[src/rtl/alu_pkg.sv]
// Shared ALU package: common widths, multiply-sequencer state encoding and latency.
package alu_pkg;

  localparam int ALU_DATA_WIDTH = 64;

  // The sequencer retires one multiplier bit per cycle and never exits early,
  // so the latency equals the operand width.
  localparam int MULT_LATENCY = ALU_DATA_WIDTH;

  typedef enum logic [1:0] {
    MS_IDLE,
    MS_RUN,
    MS_DONE
  } mult_state_t;

endpackage

[src/rtl/alu_zero.sv]
// Zero detect on an ALU datapath word.
module alu_zero #(
  parameter int DATA_WIDTH = 64
) (
  input  logic [DATA_WIDTH-1:0] a,
  output logic                  zero
);

  assign zero = (a == '0);

endmodule

[src/rtl/alu_mult_seq.sv]
// Shift-and-add multiply sequencer: low DATA_WIDTH bits of A*B, one multiplier
// bit per cycle, ready/valid on both sides, synchronous abort.
//
// state   | meaning
// --------+--------------------------------------------------------------
// MS_IDLE | waiting for operands; in_ready high
// MS_RUN  | DATA_WIDTH add/shift iterations, cnt counts completed steps
// MS_DONE | product held on result with out_valid until out_ready/abort
module alu_mult_seq
  import alu_pkg::*;
#(
  parameter int DATA_WIDTH = ALU_DATA_WIDTH
) (
  input  logic                  clk,
  input  logic                  reset,
  input  logic                  in_valid,
  output logic                  in_ready,
  input  logic [DATA_WIDTH-1:0] A,
  input  logic [DATA_WIDTH-1:0] B,
  input  logic                  abort,
  output logic                  out_valid,
  input  logic                  out_ready,
  output logic [DATA_WIDTH-1:0] result,
  output logic                  is_zero
);

  localparam int               CNT_W    = $clog2(DATA_WIDTH + 1);
  localparam logic [CNT_W-1:0] LAST_CNT = CNT_W'(DATA_WIDTH - 1);

  mult_state_t           state_q, state_d;
  logic [DATA_WIDTH-1:0] acc_q, acc_d;
  logic [DATA_WIDTH-1:0] mcand_q, mcand_d;
  logic [DATA_WIDTH-1:0] mplier_q, mplier_d;
  logic [CNT_W-1:0]      cnt_q, cnt_d;

  // Next-state, datapath step and handshake outputs.
  always_comb begin
    state_d   = state_q;
    acc_d     = acc_q;
    mcand_d   = mcand_q;
    mplier_d  = mplier_q;
    cnt_d     = cnt_q;
    in_ready  = (state_q == MS_IDLE);
    out_valid = (state_q == MS_DONE);

    unique case (state_q)
      MS_IDLE: begin
        // A squash in the same cycle as the offer means the offer is stale.
        if (in_valid && !abort) begin
          mcand_d  = A;
          mplier_d = B;
          acc_d    = '0;
          cnt_d    = '0;
          state_d  = MS_RUN;
        end
      end
      MS_RUN: begin
        if (abort) begin
          acc_d   = '0;
          state_d = MS_IDLE;
        end else begin
          // Carry-out is dropped: only the low word of the product is kept.
          if (mplier_q[0]) begin
            acc_d = acc_q + mcand_q;
          end
          mcand_d  = mcand_q << 1;
          mplier_d = mplier_q >> 1;
          cnt_d    = cnt_q + CNT_W'(1);
          if (cnt_q == LAST_CNT) begin
            state_d = MS_DONE;
          end
        end
      end
      MS_DONE: begin
        // Abort wins over the consumer handshake.
        if (abort) begin
          acc_d   = '0;
          state_d = MS_IDLE;
        end else if (out_ready) begin
          state_d = MS_IDLE;
        end
      end
      default: begin
        state_d = MS_IDLE;
      end
    endcase
  end

  // FSM and datapath registers, cleared asynchronously.
  always_ff @(posedge clk or posedge reset) begin
    if (reset) begin
      state_q  <= MS_IDLE;
      acc_q    <= '0;
      mcand_q  <= '0;
      mplier_q <= '0;
      cnt_q    <= '0;
    end else begin
      state_q  <= state_d;
      acc_q    <= acc_d;
      mcand_q  <= mcand_d;
      mplier_q <= mplier_d;
      cnt_q    <= cnt_d;
    end
  end

  assign result = acc_q;

  alu_zero #(
    .DATA_WIDTH(DATA_WIDTH)
  ) u_zero (
    .a   (acc_q),
    .zero(is_zero)
  );

endmodule

[config.mk]
export PLATFORM = ihp-sg13g2
export DESIGN_NAME = alu_mult_seq
export DESIGN_NICKNAME = d
export VERILOG_FILES = /design/src/rtl/alu_pkg.sv /design/src/rtl/alu_zero.sv /design/src/rtl/alu_mult_seq.sv
export SDC_FILE = /design/constraint.sdc
export NUM_CORES = 1
export LEC_CHECK = 0
export BUFFER_PORTS_ARGS = -buffer_cell sg13g2_buf_2
export CAP_MARGIN = 0
export CELL_PAD_IN_SITES_DETAIL_PLACEMENT = 0
export CELL_PAD_IN_SITES_GLOBAL_PLACEMENT = 1
export CORE_MARGIN = 20
export CORE_UTILIZATION = 49
export CTS_CLUSTER_DIAMETER = 50
export DETAILED_ROUTE_END_ITERATION = 12
export GPL_TIMING_DRIVEN = 0
export PLACE_DENSITY = 0.95
export SYNTH_ARGS = -nofsm -noshare
export SYNTH_HDL_FRONTEND = slang
export SYNTH_SLANG_ARGS = --single-unit
export TNS_END_PERCENT = 30
[constraint.sdc]
create_clock -name clk -period 11.9 [get_ports clk]
set_input_delay 0.595 -clock clk [delete_from_list [all_inputs] [get_ports clk]]
set_output_delay 0.595 -clock clk [all_outputs]
set_load 0.02 [all_outputs]
-- Yosys cells after proc, flatten, opt, wreduce, memory -nomap -nowiden
Index checks and enable logic that the tools add are counted.
- word-level logic and storage cells: 45
- register bits after elaboration: 201
- bits of input ports: 133
- output and inout port bits: 67
- equality and inequality tests: 9
- reduce and logical (&&, ||, !) cells: 9
- add/sub/neg operators: 2
- multiplexer cells: 20
- operators by type and width (operator ; count):
    64-bit two-way mux ; 8
    64-bit one-hot mux with 2 select lines ; 2
    64-bit one-hot mux with 3 select lines ; 1
    64-bit adder ; 1
    64-bit logical NOT ; 1
    7-bit two-way mux ; 2
    7-bit one-hot mux with 2 select lines ; 1
    2-bit two-way mux ; 5
    7-bit by 1-bit adder with 7-bit output, second input constant ; 1
    7-bit by 6-bit == test with 1-bit output, second input constant ; 1
    3-bit inequality test, second input constant ; 2
    2-bit one-hot mux with 3 select lines ; 1
    3-bit AND reduction ; 2
    2-bit inequality test, second input constant ; 2
    4-bit AND reduction ; 1
    3-bit by 2-bit inequality test with 1-bit output, second input constant ; 1
    3-bit nonzero test ; 1
    2-bit by 1-bit == test with 1-bit output, second input constant ; 1
    2-bit == test, second input constant ; 1
    2-bit logical NOT ; 1
    2-bit by 1-bit inequality test with 1-bit output, second input constant ; 1
    2-bit nonzero test ; 1
    1-bit logical AND ; 1
    1-bit logical NOT ; 1

-- Depth between registers and ports, before layout
Gate-level depths: netlist of run 1.
- depth after elaboration: 4
- depth in mapped cells: 21
- gate-level depth less buffers: 15

-- By module
A second synthesis of run 1 with hierarchy kept.
- cell total of the unflattened synthesis: 1749
- area, all modules: 24408.1 µm²
- by module, submodules not included (module ; area an instance (µm²) ; instances ; cells each):
    alu_mult_seq ; 24070.7 ; 1 ; 1728
    alu_zero ; 337.5 ; 1 ; 21

-- Worst setup path after synthesis of run 1
OpenSTA, ideal clock, no wires.
- path type: reg-to-reg
- from: reg acc_q[18] (netlist: result[18])
- to: reg acc_q[61] (netlist: result[61])
- library setup time: 0.127 ns
- stages on the path, launching flop included: 21
- arrival: 2.213 ns
- slack: 9.560 ns
- required time: 11.773 ns
- cells stage by stage: dfrbpq_1 -> buf_2 -> xor2_1 -> and4_1 -> buf_1 -> nand2_1 -> or2_1 -> buf_1 -> nor3_1 -> a22oi_1 -> a21o_1 -> and4_1 -> buf_2 -> nor3_2 -> or2_1 -> buf_2 -> a21o_1 -> o21ai_1 -> or4_1 -> a21o_1 -> o21ai_1
- cells in the longest elaborated chain, start to end: 4
- ends and longest elaborated chain (item ; RTL line ; text):
    start: declaration ; alu_mult_seq.sv:31 ; logic [DATA_WIDTH-1:0] acc_q, acc_d;
    start signal: assignment ; alu_mult_seq.sv:93 ; acc_q <= '0;
    start signal: assignment ; alu_mult_seq.sv:99 ; acc_q <= acc_d;
    64-bit adder ; alu_mult_seq.sv:64 ; acc_d = acc_q + mcand_q;
    64-bit two-way mux ; alu_mult_seq.sv:63 ; if (mplier_q[0]) begin
    64-bit two-way mux ; alu_mult_seq.sv:58 ; if (abort) begin
    64-bit one-hot mux with 3 select lines ; alu_mult_seq.sv:46 ; unique case (state_q)
No other way between the ends. The select of a mux whose other input is x is not followed.
A chain may end at the register's enable or synchronous reset.

-- Worst setup path in the final report of run 1
- from: reg acc_q[18] (netlist: result[18])
- to: reg acc_q[63] (netlist: result[63])
Same word-level chain as after synthesis.

==> results of run 1 <==
==> worst max-delay path by stage <==
stage,end
CTS,result[61]$_DFFE_PP0P_
detailed placement,result[61]$_DFFE_PP0P_
floorplan,cnt_q[0]$_DFFE_PP0P_
global placement,mcand_q[20]$_DFFE_PP0P_
finish,result[63]$_DFFE_PP0P_
global route,result[51]$_DFFE_PP0P_
==> synthesized netlist by cell type (all sizes together), types with 14 or more instances <==
library cell,number
nand3,27
dfrbpq,201
nand4,14
and2,141
nor3,35
inv,50
nor2b,16
xnor2,59
nor4,26
or2,32
nand2,260
a21oi,188
nand2b,14
nand3b,17
o21ai,293
xor2,33
nor2,102
a21o,57
buf,229
a22oi,22
==> layer usage <==
metal,share of wire,vias to the layer above,routed length (um)
Metal1,-,7163,-
Metal2,0.49,6583,32680
Metal3,0.45,472,30080
Metal4,0.056,2,3754
Metal5,0.000075,-,5
==> per-stage QoR <==
stage          worst slack, ns  std cells  cell area (um2)  power (mW)  hold WS, ns
2_1_floorplan            7.690       1859            25010       1.356       0.2616
3_3_place_gp             6.087       2057            26810       1.475       0.2700
3_5_place_dp             9.163       2186            27750       1.490       0.2747
4_1_cts                  9.126       2259            30170       2.375       0.2816
5_1_grt                  8.905       2259            30170       2.458       0.2933
6_report                 9.106       2259            30170       2.378       0.2793
==> logic make-up (layout without fill, tap and decap cells) <==
kind of cell | Yosys count | in the layout | synth area share
buf+inv | 279 | 679 | 0.08574
compound gates | 571 | 571 | 0.2193
xor+xnor | 92 | 92 | 0.05339
flops | 201 | 201 | 0.3937
mux | 9 | 9 | 0.006529
simple gates | 707 | 707 | 0.2413
==> layout make-up <==
class,count,area (um2)
plain buffers,229,1872
fillers,2768,20140
flip-flops and latches,201,9847
clock inverters,15,119.8
repair buffers,327,2732
inverters,50,272.2
clock buffers,58,2304
multi-input cells,1379,13020
==> state kept, by name (all words and copies together), names as in the netlist <==
name and cells:
state_q 2, mplier_q 64, cnt_q 7, mcand_q 64, result 64
==> worst min-delay path, delay by kind of cell, from the launching register on <==
kind	cells	cell delay [ns]
and+or+nand+nor	1	0.03
AOI/OAI and AO/OA	1	0.04
DFF	1	0.17
==> power by group through the flow <==
stage / logic, mW / registers (mW) / clock network [mW]
final: 0.434 / 1.06 / 0.888
after global routing: 0.477 / 1.06 / 0.919
after CTS: 0.430 / 1.06 / 0.889
after detailed placement: 0.427 / 1.06 / 0
after global placement: 0.399 / 1.08 / 0
after floorplan: 0.279 / 1.08 / 0
==> impl.org, run 1 <==
** Critical path
- Category of the critical setup timing path :: reg2reg
- Critical path launch point :: result[18]$_DFFE_PP0P_
- The worst register-to-register path ends at result[63]$_DFFE_PP0P_.
- The slowest stage of the critical path belongs to the cell a21o_1.
- In this design, the critical path's most frequently occurring cell is buf_1.
- Setup crit end kind :: flip-flop
- For flop-to-flop paths, the worst setup slack is 9.11 ns.
- Startpoint type of the worst setup path :: flip-flop
- CP Data Arrival Time :: 2.96 ns
- The number of cells on the worst reg-to-reg path is 21.
- Crit path buf inv count :: 6
- Required time at the worst-slack endpoint :: 12.06 ns
- The startpoint identified for the worst register-to-register timing path is result[18]$_DFFE_PP0P_.
- Top delay family on crit path :: simple AND/OR/NAND/NOR gates
- Maximum fanout count along the critical path :: 8
- Instance count on the critical path :: 21
- Crit path cell chain :: buf_2, buf_1, xor2_1, and4_1, buf_1, nand2_1, or2_1, buf_1, nor3_1, a22oi_1, a21o_1, and4_1, buf_2, nor3_2, o21ai_1, nand3_1, a22oi_1, buf_1, o21ai_1, nand3b_1, a221oi_1
- Crit path largest cell delay :: 0.19 ns

** Yosys
- Summing every instance area after synthesis gives 25,010 um2.
- For this run, the number of Yosys warnings is 1.
- Number of nets in the synthesized netlist :: 1,992
- The synthesized design contains 201 register bits.
- Sequential share of the synthesized area :: 0.3937
- By area the synthesized netlist is led by dfrbpq_1, o21ai_1, nand2_1, a21oi_1, buf_1.
- For this run, the leading register cell type out of synthesis is dfrbpq_1.
- Area leader, netlist :: dfrbpq_1
- Mean area per synthesized cell :: 13.46 um2
- Distinct cell type count of the synthesized netlist :: 33
- Synthesis produced a netlist whose cell count is 1,859.
- The share of synthesized area in the top cell type comes to 0.3937.

** Pwr
- Comb power frac :: 0.183
- Total leakage power :: 1444 nW
- The worst-case IR drop observed on VDD is 1.860 mV.
- Sequential Power Share :: 0.444
- Int Power :: 1.818 mW
- Of the total power, the clock network draws 0.373.
- Power per unit of standard cell area :: 78.83 nW/um2
- Sw power :: 0.5592 mW
- Switching fraction of total power :: 0.2351

** Worst hold path
- HP Class :: reg2reg
- Worst min-delay path startpoint :: mplier_q[48]$_DFFE_PP0P_
- The worst hold path passes through 2 cells.
- Hold Path Sink :: mplier_q[48]$_DFFE_PP0P_

** CTS
- The clock tree synthesis step divided the H-tree into 3 levels.
- Maximum clock path buffer count :: 3
- Setup fix buffers added after clock tree synthesis :: 0
- Clock tree synthesis inserted a total of 45 buffers.
- # resized after CTS :: 0
- For this design, the sink count on the clock tree is 201.
- Clock slew seen by the registers of the worst setup and hold paths :: 0.03 ns
- Clock insertion delay at the later pin of the skew report :: 0.31 ns
- Number of hold buffers added after CTS :: 0
- CTS root buffer :: buf_8
- TritonCTS built the clock tree.

** Die
- The floorplan has 59 rows.
- Starting Density :: 0.4972
- After floorplanning, the core was sized to cover 50,310 um2.
- Horizontal extent of the die :: 265.9 um
- For this floorplan the total number of well-tap instances is 0.
- Die area :: 70,720 um2
- Measured along the y axis, the die boundary spans 265.9 um.
- 200 I/O pins were placed.

** Status
- The flow ran to the end, and the final reports show no timing, DRC or antenna violations.

** Global routing
- Metal4 track demand over resource :: 0.007012
- For this run the aggregate overflow at the end of global routing stands at 0.
- Largest net degree at the start of global routing :: 9
- The first global-routing pass estimated 99,350 um of wire.
- The number of antenna violations at the first check in global routing was 0.
- For this run, global-route usage on Metal2 was measured as 0.2953.
- The via count of the first global-routing pass came to 13,896.
- Grt peak-use layer :: Metal2
- For this run, global-route usage on Metal3 was measured as 0.1971.
- Total GRT Usage :: 0.1222

** Timing
- Setup repair after global routing left no endpoint under its margin.
- On the final layout, the worst clock skew is 0.006648 ns.
- Share of the clock period used by the worst path :: 0.2348
- Tightest slew margin relative to the limit :: 0.7912
- The number of max-fanout violations in the final report came to 0.
- Setup Total Neg Slack :: 0 ns
- Final setup viols :: 0
- At the pin with the least slew margin, the transition time is 0.5235 ns.
- Derived from the worst setup path, the maximum achievable clock frequency is 0.3579 GHz.
- The total count of hold-check failures in the final report was 0.
- Final worst path period need :: 2.794 ns
- Number of pins exceeding their max-slew limit in the final report :: 0

** Final layout
- Proportion of layout cells with a drive suffix above 1 :: 0.1412
- Util after Layout :: 0.5996
- Number of inserted diodes :: 0
- Leaving out fill and tap cells, the most frequent cell in the layout is buf_1.
- The final layout contains 2,366 nets.
- From synthesis to final layout, the design area changed by 20.61%.
- Most used cells in the layout excluding fill and tap cells :: buf_1, o21ai_1, nand2_1

** Route
- The first detailed-routing pass ran for 5 iterations.
- After detailed routing, the number of vias per cell comes to 6.295.
- Detail-routed net length per standard cell :: 29.45 um
- Violation count after the first detailed-route iteration :: 912
- Once detail routing completed, the nets flagged for antenna violations numbered 0.
- Post-detailed-routing wire length :: 66,520 um
- Vias :: 14,220
- In the routed design, unresolved DRC markers number 0.

** Place
- The congestion estimate from routability-driven global placement came to 0.5479.
- After legalization and detailed placement, the total HPWL measured 53,370 um.
- I/O Buffers :: 198

** Job
- Total of max-cap violations :: 0
Power figures use the tool's default switching activity.
==> run 2: changes to the inputs <==
- CORE_UTILIZATION: 49 -> 46
- PLACE_DENSITY: 0.95 -> 0.91
- clock period: 11.9 -> 2.6 ns (I/O delays scaled with it)
==> run 2 against run 1 <==
Net effect:
- non-clock buffer count rose by 44
- global-route usage fell by 0.52 points
- worst hold slack got worse by 0.25 ns
- fmax rose by 11%
- register-to-register slack got worse by 9.0 ns
- die area rose by 5.5%
- final area rose by 2.5%
- combinational power rose to 4.7 times the previous value
- clock-buffer cell count rose by 5
- clock power rose to 4.9 times the previous value
- via count rose by 1.6%
- critical endpoint is now result[32]$_DFFE_PP0P_
- highest routed layer unchanged
==> impl.org, run 2 (same netlist as run 1, synthesis figures left out) <==
** Status
- Result of the run :: complete, no violations

** Route
- The total wirelength of the detailed-routed design was 68,330 um (+2.7%).
- The Metal3 wirelength from detailed routing is 31,320 um (+4.1%).
- First-pass iteration count of the detailed router :: 7 (+2)
- The number of nets with antenna violations after detailed routing was 0 (unchanged).
- The average detailed-routed wire length per instance was 29.60 um (+0.53%).
- The total routed wire length on the Metal2 layer was 33,240 um (+1.7%).
- Vias :: 14,452 (+1.6%)
- Total length of routed Metal4 wires :: 3637 um (-3.1%)
- The number of design-rule violations left by the first detailed-router iteration was 909 (-0.33%).
- Vias per inst :: 6.262 (-0.53%)
- The highest layer touched by signal routing is Metal5.
- The number of DRC violations after detailed routing is 0 (unchanged).

** Critical path
- Traced cell by cell, the critical path runs through buf_8, nor2_2, o21ai_1, o21ai_1, nand4_1, a21oi_1, o21ai_1, buf_4, a221oi_1, buf_2, nor3_2, o21ai_1, buf_2, a21oi_2, o21ai_1, a221oi_1, a221oi_1, nand2_1, a22oi_1.
- The maximum fanout encountered on the critical timing path came to 7 (-1).
- CP dominant cell by count :: o21ai_1
- The largest stage delay on the critical path is 0.22 ns (+0.03 ns).
- Required time at the worst-slack endpoint :: 2.78 ns (-9.28 ns)
- The data arrival time at the worst-slack endpoint is 2.70 ns (-0.26 ns).
- The slowest stage of the critical path belongs to the cell a221oi_1.
- Category of the critical setup timing path :: reg2reg
- Startpoint type of the worst setup path :: flip-flop
- The count of buffering cells on the critical path with inverters included was 4 (-2).
- Top delay family on crit path :: compound AO/OA/AOI/OAI gates
- Setup crit end kind :: flip-flop

** CTS
- The maximum number of buffers from clock root to sink is 3 (unchanged).
- Clock tree from TritonCTS :: done
- The number of buffers inserted during clock tree synthesis came to 47 (+4.4%).
- Clock insertion delay at the later pin of the skew report :: 0.31 ns (about the same)
- The total number of clock tree sinks came to 201 (unchanged).
- The root buffer cell chosen for the clock tree is buf_8.
- The count of H-tree levels built during CTS came to 3 (unchanged).
- The post-CTS clock slew at the launch and capture registers of the worst setup and hold paths was 0.03 ns (about the same).

** Final layout
- The antenna cell count was 0 (unchanged).
- Most frequent standard cell in the layout excluding fill and tap cells :: buf_1
- Proportion of layout cells with a drive suffix above 1 :: 0.1547 (+0.01347)
- The final design utilization came to 0.5859 (-0.01376).
- Area added between synthesis and finish :: 23.67%
- Final layout net count :: 2,412 (+1.9%)
- The number of filler instances in the final layout came to 2,932 (+5.9%).
- The library cells used most frequently in the layout, excluding fill and tap cells, are buf_1, o21ai_1, nand2_1.

** Timing
- Final setup viols :: 0 (unchanged)
- Unrepaired setup endpoints after global routing :: yes
- The clock period minus worst slack was 2.526 ns (-0.2685 ns).
- The relative slew slack came to 0.8021 (+0.01084).
- The final count of pins violating max slew was 0 (unchanged).
- The total count of hold-check failures in the final report was 0 (unchanged).
- Clock skew after layout :: 0.01080 ns (+0.004154 ns)
- The worst hold slack across all endpoints is 0.02838 ns (-0.2509 ns).
- Max-fanout violation count :: 0 (unchanged)
- Maximum achievable frequency :: 0.3959 GHz (+11%)
- Final setup margin :: 0.07424 ns (-9.031 ns)
- Worst Max-Slew Pin Slew :: 0.4963 ns (-0.02719 ns)
- The share of the cycle needed by the critical path after routing was 0.9714 (+0.7366).

** Place
- Detailed-placement wirelength estimate :: 53,880 um (+0.95%)
- The setup slack at placement was -0.1216 ns (-9.285 ns).
- Routability Congestion :: 0.5421 (-1.1%)
- The number of buffer cells added on primary ports came to 198 (unchanged).

** Global routing
- Remaining global-route overflow :: 0 (unchanged)
- The number of antenna violations at the first check in global routing came to 0 (unchanged).
- Total GRT Usage :: 0.1170 (-0.005232)
- First-pass GRT wire length :: 100,900 um (+1.5%)
- The via count of the first global-routing pass was 14,108 (+1.5%).
- The pin count of the biggest net entering global routing was 9 (unchanged).

** Pwr
- The total power density per cell area was 363.0 nW/um2 (+360%).
- Total leakage power :: 1565 nW (+8.4%)
- The peak supply drop was 10.37 mV (+460%).
- Total power :: 11.23 mW (+370%)

** Die
- The number of placement rows was 60 (+1.7%).
- The initial standard-cell utilization of the core is 0.4737 (-0.02341).
- Tap cell instance count :: 0 (unchanged)
- Standard cell core area :: 52,800 um2 (+4.9%)
- Die area :: 74,630 um2 (+5.5%)
- The top-level port count is 200 (unchanged).
- The die width is 273.2 um (+2.7%).
- The vertical extent of the die came to 273.2 um (+2.7%).

** Worst hold path
- HP Class :: in2reg

** Job
- The total of max-cap violations is 0 (unchanged).
-- run 2: cell types whose count changed in the layout (fill, tap and decap cells not counted), moves of 3 or more --
cell      change
buf_1        +33
buf_8        +10
dfrbpq_1      -6
dfrbpq_2      +6
nor3_1        -5
nor3_2        +5
buf_16        +3
nand2_1       -3
nand2_2       +3
nor4_1        -3
nor4_2        +3
-- run 2: worst register-to-register path, delay by kind of cell (launching register included) --
| family | cells | stage delay, ns |
|---|---|---|
| AO/OA/AOI/OAI | 11 | 1.38 |
| buffers and inverters | 4 | 0.45 |
| flip-flops | 1 | 0.18 |
| AND/OR/NAND/NOR | 4 | 0.40 |
-- run 2: through the flow --
stage / cell area, um2 / TNS (ns) / instances
after floorplan: 25020 / 0 / 1859
after global placement: 26810 / -55.48 / 2057
after detailed placement: 27730 / -0.6786 / 2184
after CTS: 30430 / 0 / 2268
after global routing: 30930 / -0.4908 / 2308
final: 30930 / 0 / 2308
-- run 2: repair_timing --
| item | in CTS | in global routing |
|---|---|---|
| pin swaps | 5 | 65 |
| endpoints found under the setup margin | 10 | 16 |
| hold buffers | 2 | 0 |
| resized for setup | 7 | 47 |
| setup buffers | 4 | 52 |
| endpoints found under the hold margin | 2 | 0 |
-- run 2: power by group --
| part | switching, mW | internal (mW) |
|---|---|---|
| Combinational | 1.24 | 0.791 |
| Clock | 1.28 | 3.06 |
| Sequential | 0.130 | 4.72 |
| Total | 2.65 | 8.57 |
-- run 2: cell type report --
cell class | count | area (um2) | area share
Buffer | 217 | 1809 | 0.05848
Clock buffer | 63 | 2488 | 0.08042
Clock inverter | 15 | 114.3 | 0.003695
Inverter | 50 | 274.0 | 0.008857
Multi-Input combinational cell | 1379 | 13130 | 0.4243
Sequential cell | 201 | 9858 | 0.3187
Timing Repair Buffer | 383 | 3266 | 0.1056
-- run 2: path summary, 6_finish.rpt --
path | end | cells past startpoint | from | slack (ns)
max | result[32]$_DFFE_PP0P_ | 19 | mcand_q[2]$_DFFE_PP0P_ | 0.07
min reg2reg | mplier_q[47]$_DFFE_PP0P_ | 2 | mplier_q[47]$_DFFE_PP0P_ | 0.28
min | mcand_q[23]$_DFFE_PP0P_ | 3 | A[23] | 0.03
max in group asynchronous | mplier_q[48]$_DFFE_PP0P_ | 6 | reset | 1.47
min in group asynchronous | result[30]$_DFFE_PP0P_ | 3 | reset | 0.24
max reg2reg | result[32]$_DFFE_PP0P_ | 19 | mcand_q[2]$_DFFE_PP0P_ | 0.07
-- run 2: routing by layer --
metal,vias up,GRT usage
Metal5,-,0
Metal4,19,0.002551
Metal3,531,0.1944
Metal2,6647,0.2796
Metal1,7255,-
==> run 3: changes to the inputs <==
- BUFFER_PORTS_ARGS: -buffer_cell sg13g2_buf_2 -> not set
- CORE_UTILIZATION: 46 -> 49
- DONT_BUFFER_PORTS: not set -> 1
- PLACE_DENSITY: 0.91 -> 0.9
- RECOVER_POWER: not set -> 25
==> run 3 against run 2 <==
Net effect:
- the run now ends with setup timing unresolved
- setup slack worse by 0.10 ns
- final area hardly changed
- critical path depth is 1 higher
- final cell count is 3.2% lower
- fmax is 4.0% lower
- sequential power is 2% higher
- clock power is 5.1% lower
- sequential share of layout area hardly changed
- via count is 1.6% lower
- first-iteration DRC count is 5.3% lower
- core utilization is 2.9 points higher
- largest power group unchanged
==> impl.org, run 3 (same netlist as run 1, synthesis figures left out) <==
** Status
- The run finished, with violations left.
- Failing checks :: setup timing

** Critical path
- CP Data Arrival Time :: 2.81 ns (+0.11 ns)
- Required time at the worst-slack endpoint :: 2.78 ns (about the same)
- The largest stage delay on the critical path is 0.23 ns (about the same).
- The setup path with the least slack is of type reg2reg.
- Cell depth of the worst flop-to-flop path :: 20 (+1)
- Maximum fanout count along the critical path :: 8 (+1)
- Crit path buf inv count :: 5 (+1)
- CP dominant cell by count :: o21ai_1
- The cell count along the critical path is 20 (+1).
- The largest individual stage delay along the critical path comes from the cell dfrbpq_2.
- Startpoint type of the worst setup path :: flip-flop
- Top delay family on crit path :: compound AO/OA/AOI/OAI gates
- The worst setup path is captured at a flip-flop.
- Crit path cell chain :: buf_8, buf_8, nand2_2, o21ai_1, a221oi_1, a221oi_1, buf_1, buf_1, a21oi_1, a221oi_1, nor2_1, a21o_1, buf_1, nor4_2, o21ai_1, a21oi_1, o21ai_1, xor2_1, or3_1, o21ai_1

** CTS
- CTS root buffer :: buf_8
- The post-CTS clock slew at the launch and capture registers of the worst setup and hold paths came to 0.03 ns (about the same).
- Number of sinks handled by clock tree synthesis :: 201 (unchanged)
- The number of buffers inserted during clock tree synthesis is 45 (-4.3%).
- The count of H-tree levels built during CTS was 3 (unchanged).
- Clock tree from TritonCTS :: done
- Maximum clock path buffer count :: 3 (unchanged)
- The clock latency of the later-clocked register in the worst-skew pair came to 0.31 ns (about the same).

** Place
- The placed wire-length estimate was 52,460 um (-2.6%).
- The number of buffer cells added on primary ports came to 0 (-100%).
- Routability Congestion :: 0.5480 (+1.1%)
- The total placed cells including tap cells was 1,988 (-9.0%).

** Global routing
- Largest net degree at the start of global routing :: 9 (unchanged)
- Metal4 track demand over resource :: 0.006274 (+0.003722)
- Metal2 track demand over resource in global routing :: 0.3104 (+0.03087)
- The total global routing overflow came to 0 (unchanged).
- Number of antenna violations at the first check in global routing :: 0 (unchanged)
- The first-pass GRT wire length was 102,400 um (+1.5%).
- Grt peak-use layer :: Metal2
- The global-route usage over all layers is 0.1258 (+0.008831).
- The Metal3 track demand over resource came to 0.1986 (+0.004170).
- Via count of the first global-routing pass :: 13,844 (-1.9%)

** Die
- The vertical extent of the die is 265.9 um (-2.7%).
- The number of tap cells added at floorplan is 0 (unchanged).
- The placeable core region is 50,310 um2 (-4.7%).
- Starting Density :: 0.4972 (+0.02341)
- Std cell rows :: 59 (-1.7%)
- The die width came to 265.9 um (-2.7%).
- The area enclosed by the die boundary was 70,720 um2 (-5.2%).
- The top-level port count was 200 (unchanged).

** Route
- Routed length on Metal2 :: 34,810 um (+4.7%)
- The wire length on Metal4 was 3329 um (-8.5%).
- The number of DRC violations after detailed routing came to 0 (unchanged).
- The Metal3 wirelength from detailed routing came to 30,480 um (-2.7%).
- Post-detailed-routing wire length :: 68,630 um (+0.45%)
- Vias :: 14,227 (-1.6%)
- First-pass iteration count of the detailed router :: 5 (-2)
- Detail-routed net length per standard cell :: 30.74 um (+3.8%)
- The vias per cell is 6.371 (+1.7%).
- The number of nets with antenna violations after detailed routing is 0 (unchanged).
- The number of design-rule violations left by the first detailed-router iteration was 861 (-5.3%).

** Pwr
- The final total power is 11.00 mW (-2.1%).
- The peak supply drop is 16.00 mV (+54%).
- Total leakage power :: 1439 nW (-8.0%)
- Power per unit of standard cell area :: 355.4 nW/um2 (-2.1%)

** Final layout
- Area added between synthesis and finish :: 23.71% (about the same)
- The antenna cell count came to 0 (unchanged).
- Proportion of layout cells with a drive suffix above 1 :: 0.07120 (-0.08347)
- Most frequent standard cell in the layout excluding fill and tap cells :: buf_1
- The count of placed standard cells in the final layout, fillers left out came to 2,233 (-3.2%).
- The number of nets in the layout came to 2,337 (-3.1%).
- Leaving out fill and tap cells, the most frequent cells in the layout are buf_1, o21ai_1, nand2_1.
- Util after Layout :: 0.6150 (+0.02916)

** Timing
- Maximum achievable frequency :: 0.3802 GHz (-4.0%)
- The share of the cycle needed by the critical path after routing came to 1.012 (+0.04013).
- Final setup viols :: 4 (+4)
- Final hold viol count :: 0 (unchanged)
- Setup Total Neg Slack :: -0.05691 ns (-0.05691 ns)
- Setup repair after global routing could not meet its margin everywhere.
- The final clock skew came to 0.01074 ns (-0.00006210 ns).
- The number of max-fanout violations in the final report came to 0 (unchanged).
- Final setup margin :: -0.03011 ns (-0.1043 ns)
- The slew at the pin closest to its max-slew limit is 0.6542 ns (+0.1580 ns).
- Final worst path period need :: 2.630 ns (+0.1043 ns)
- The final count of pins violating max slew came to 0 (unchanged).
- The relative slew slack was 0.7391 (-0.06300).
- Hold_ws :: 0.03424 ns (+0.005857 ns)

** Worst hold path
- HP Class :: in2reg
- The number of instances on the worst hold path is 3 (unchanged).

** Job
- Total of max-cap violations :: 0 (unchanged)
-- run 3: cell types whose count changed in the layout (fill, tap and decap cells not counted), sizes merged --
cell,delta
inv,+2
dlygate4sd3,+120
buf,-197
-- run 3: final cells by class --
cell class | count | area [um2]
timing repair buffer | 302 | 3360
fill | 2621 | 19370
multi-input combinational | 1379 | 13110
buffer | 225 | 1878
clock inverter | 17 | 136.1
clock buffer | 59 | 2328
sequential | 201 | 9861
inverter | 50 | 272.2
-- run 3: routing by layer --
metal / up-vias / part of all wire
Metal4: 6 / 0.049
Metal5: - / 0.00015
Metal2: 6656 / 0.51
Metal3: 456 / 0.44
Metal1: 7109 / -
-- run 3: power breakdown --
| group | switching [mW] | internal, mW |
|---|---|---|
| clock | 1.25 | 2.88 |
| combinational | 1.16 | 0.783 |
| sequential | 0.207 | 4.72 |
| total | 2.61 | 8.38 |
-- run 3: worst min-delay path, delay by kind of cell --
| kind | cells | cell delay (ns) |
|---|---|---|
| AND/OR/NAND/NOR | 2 | 0.13 |
| AO/OA/AOI/OAI | 1 | 0.04 |
-- run 3: repair_timing --
item,CTS,global route
setup buffers,26,29
endpoints found under the hold margin,121,0
pin swaps,14,47
gates resized for setup,21,32
setup endpoints to repair,16,24
hold buffers,122,0
-- run 3: path summary, 6_finish.rpt --
path	startpoint	endpoint	slack (ns)
min in group asynchronous	reset	state_q[0]$_DFFE_PP0P_	0.38
setup reg to reg	result[42]$_DFFE_PP0P_	result[56]$_DFFE_PP0P_	-0.03
hold / removal	in_valid	mcand_q[0]$_DFFE_PP0P_	0.03
max in group asynchronous	reset	mcand_q[33]$_DFFE_PP0P_	1.58
hold reg to reg	mplier_q[38]$_DFFE_PP0P_	mplier_q[38]$_DFFE_PP0P_	0.29
setup / recovery	result[42]$_DFFE_PP0P_	result[56]$_DFFE_PP0P_	-0.03
-- run 3: metrics by stage --
| stage | instance area, um2 | worst slack, ns |
|---|---|---|
| 3_3_place_gp | 25020 | -0.2713 |
| 3_5_place_dp | 25950 | -0.2505 |
| 4_1_cts | 30660 | -0.04543 |
| 6_report | 30940 | -0.03011 |
| 5_1_grt | 30940 | -0.1745 |
| 2_1_floorplan | 25020 | 0.2601 |
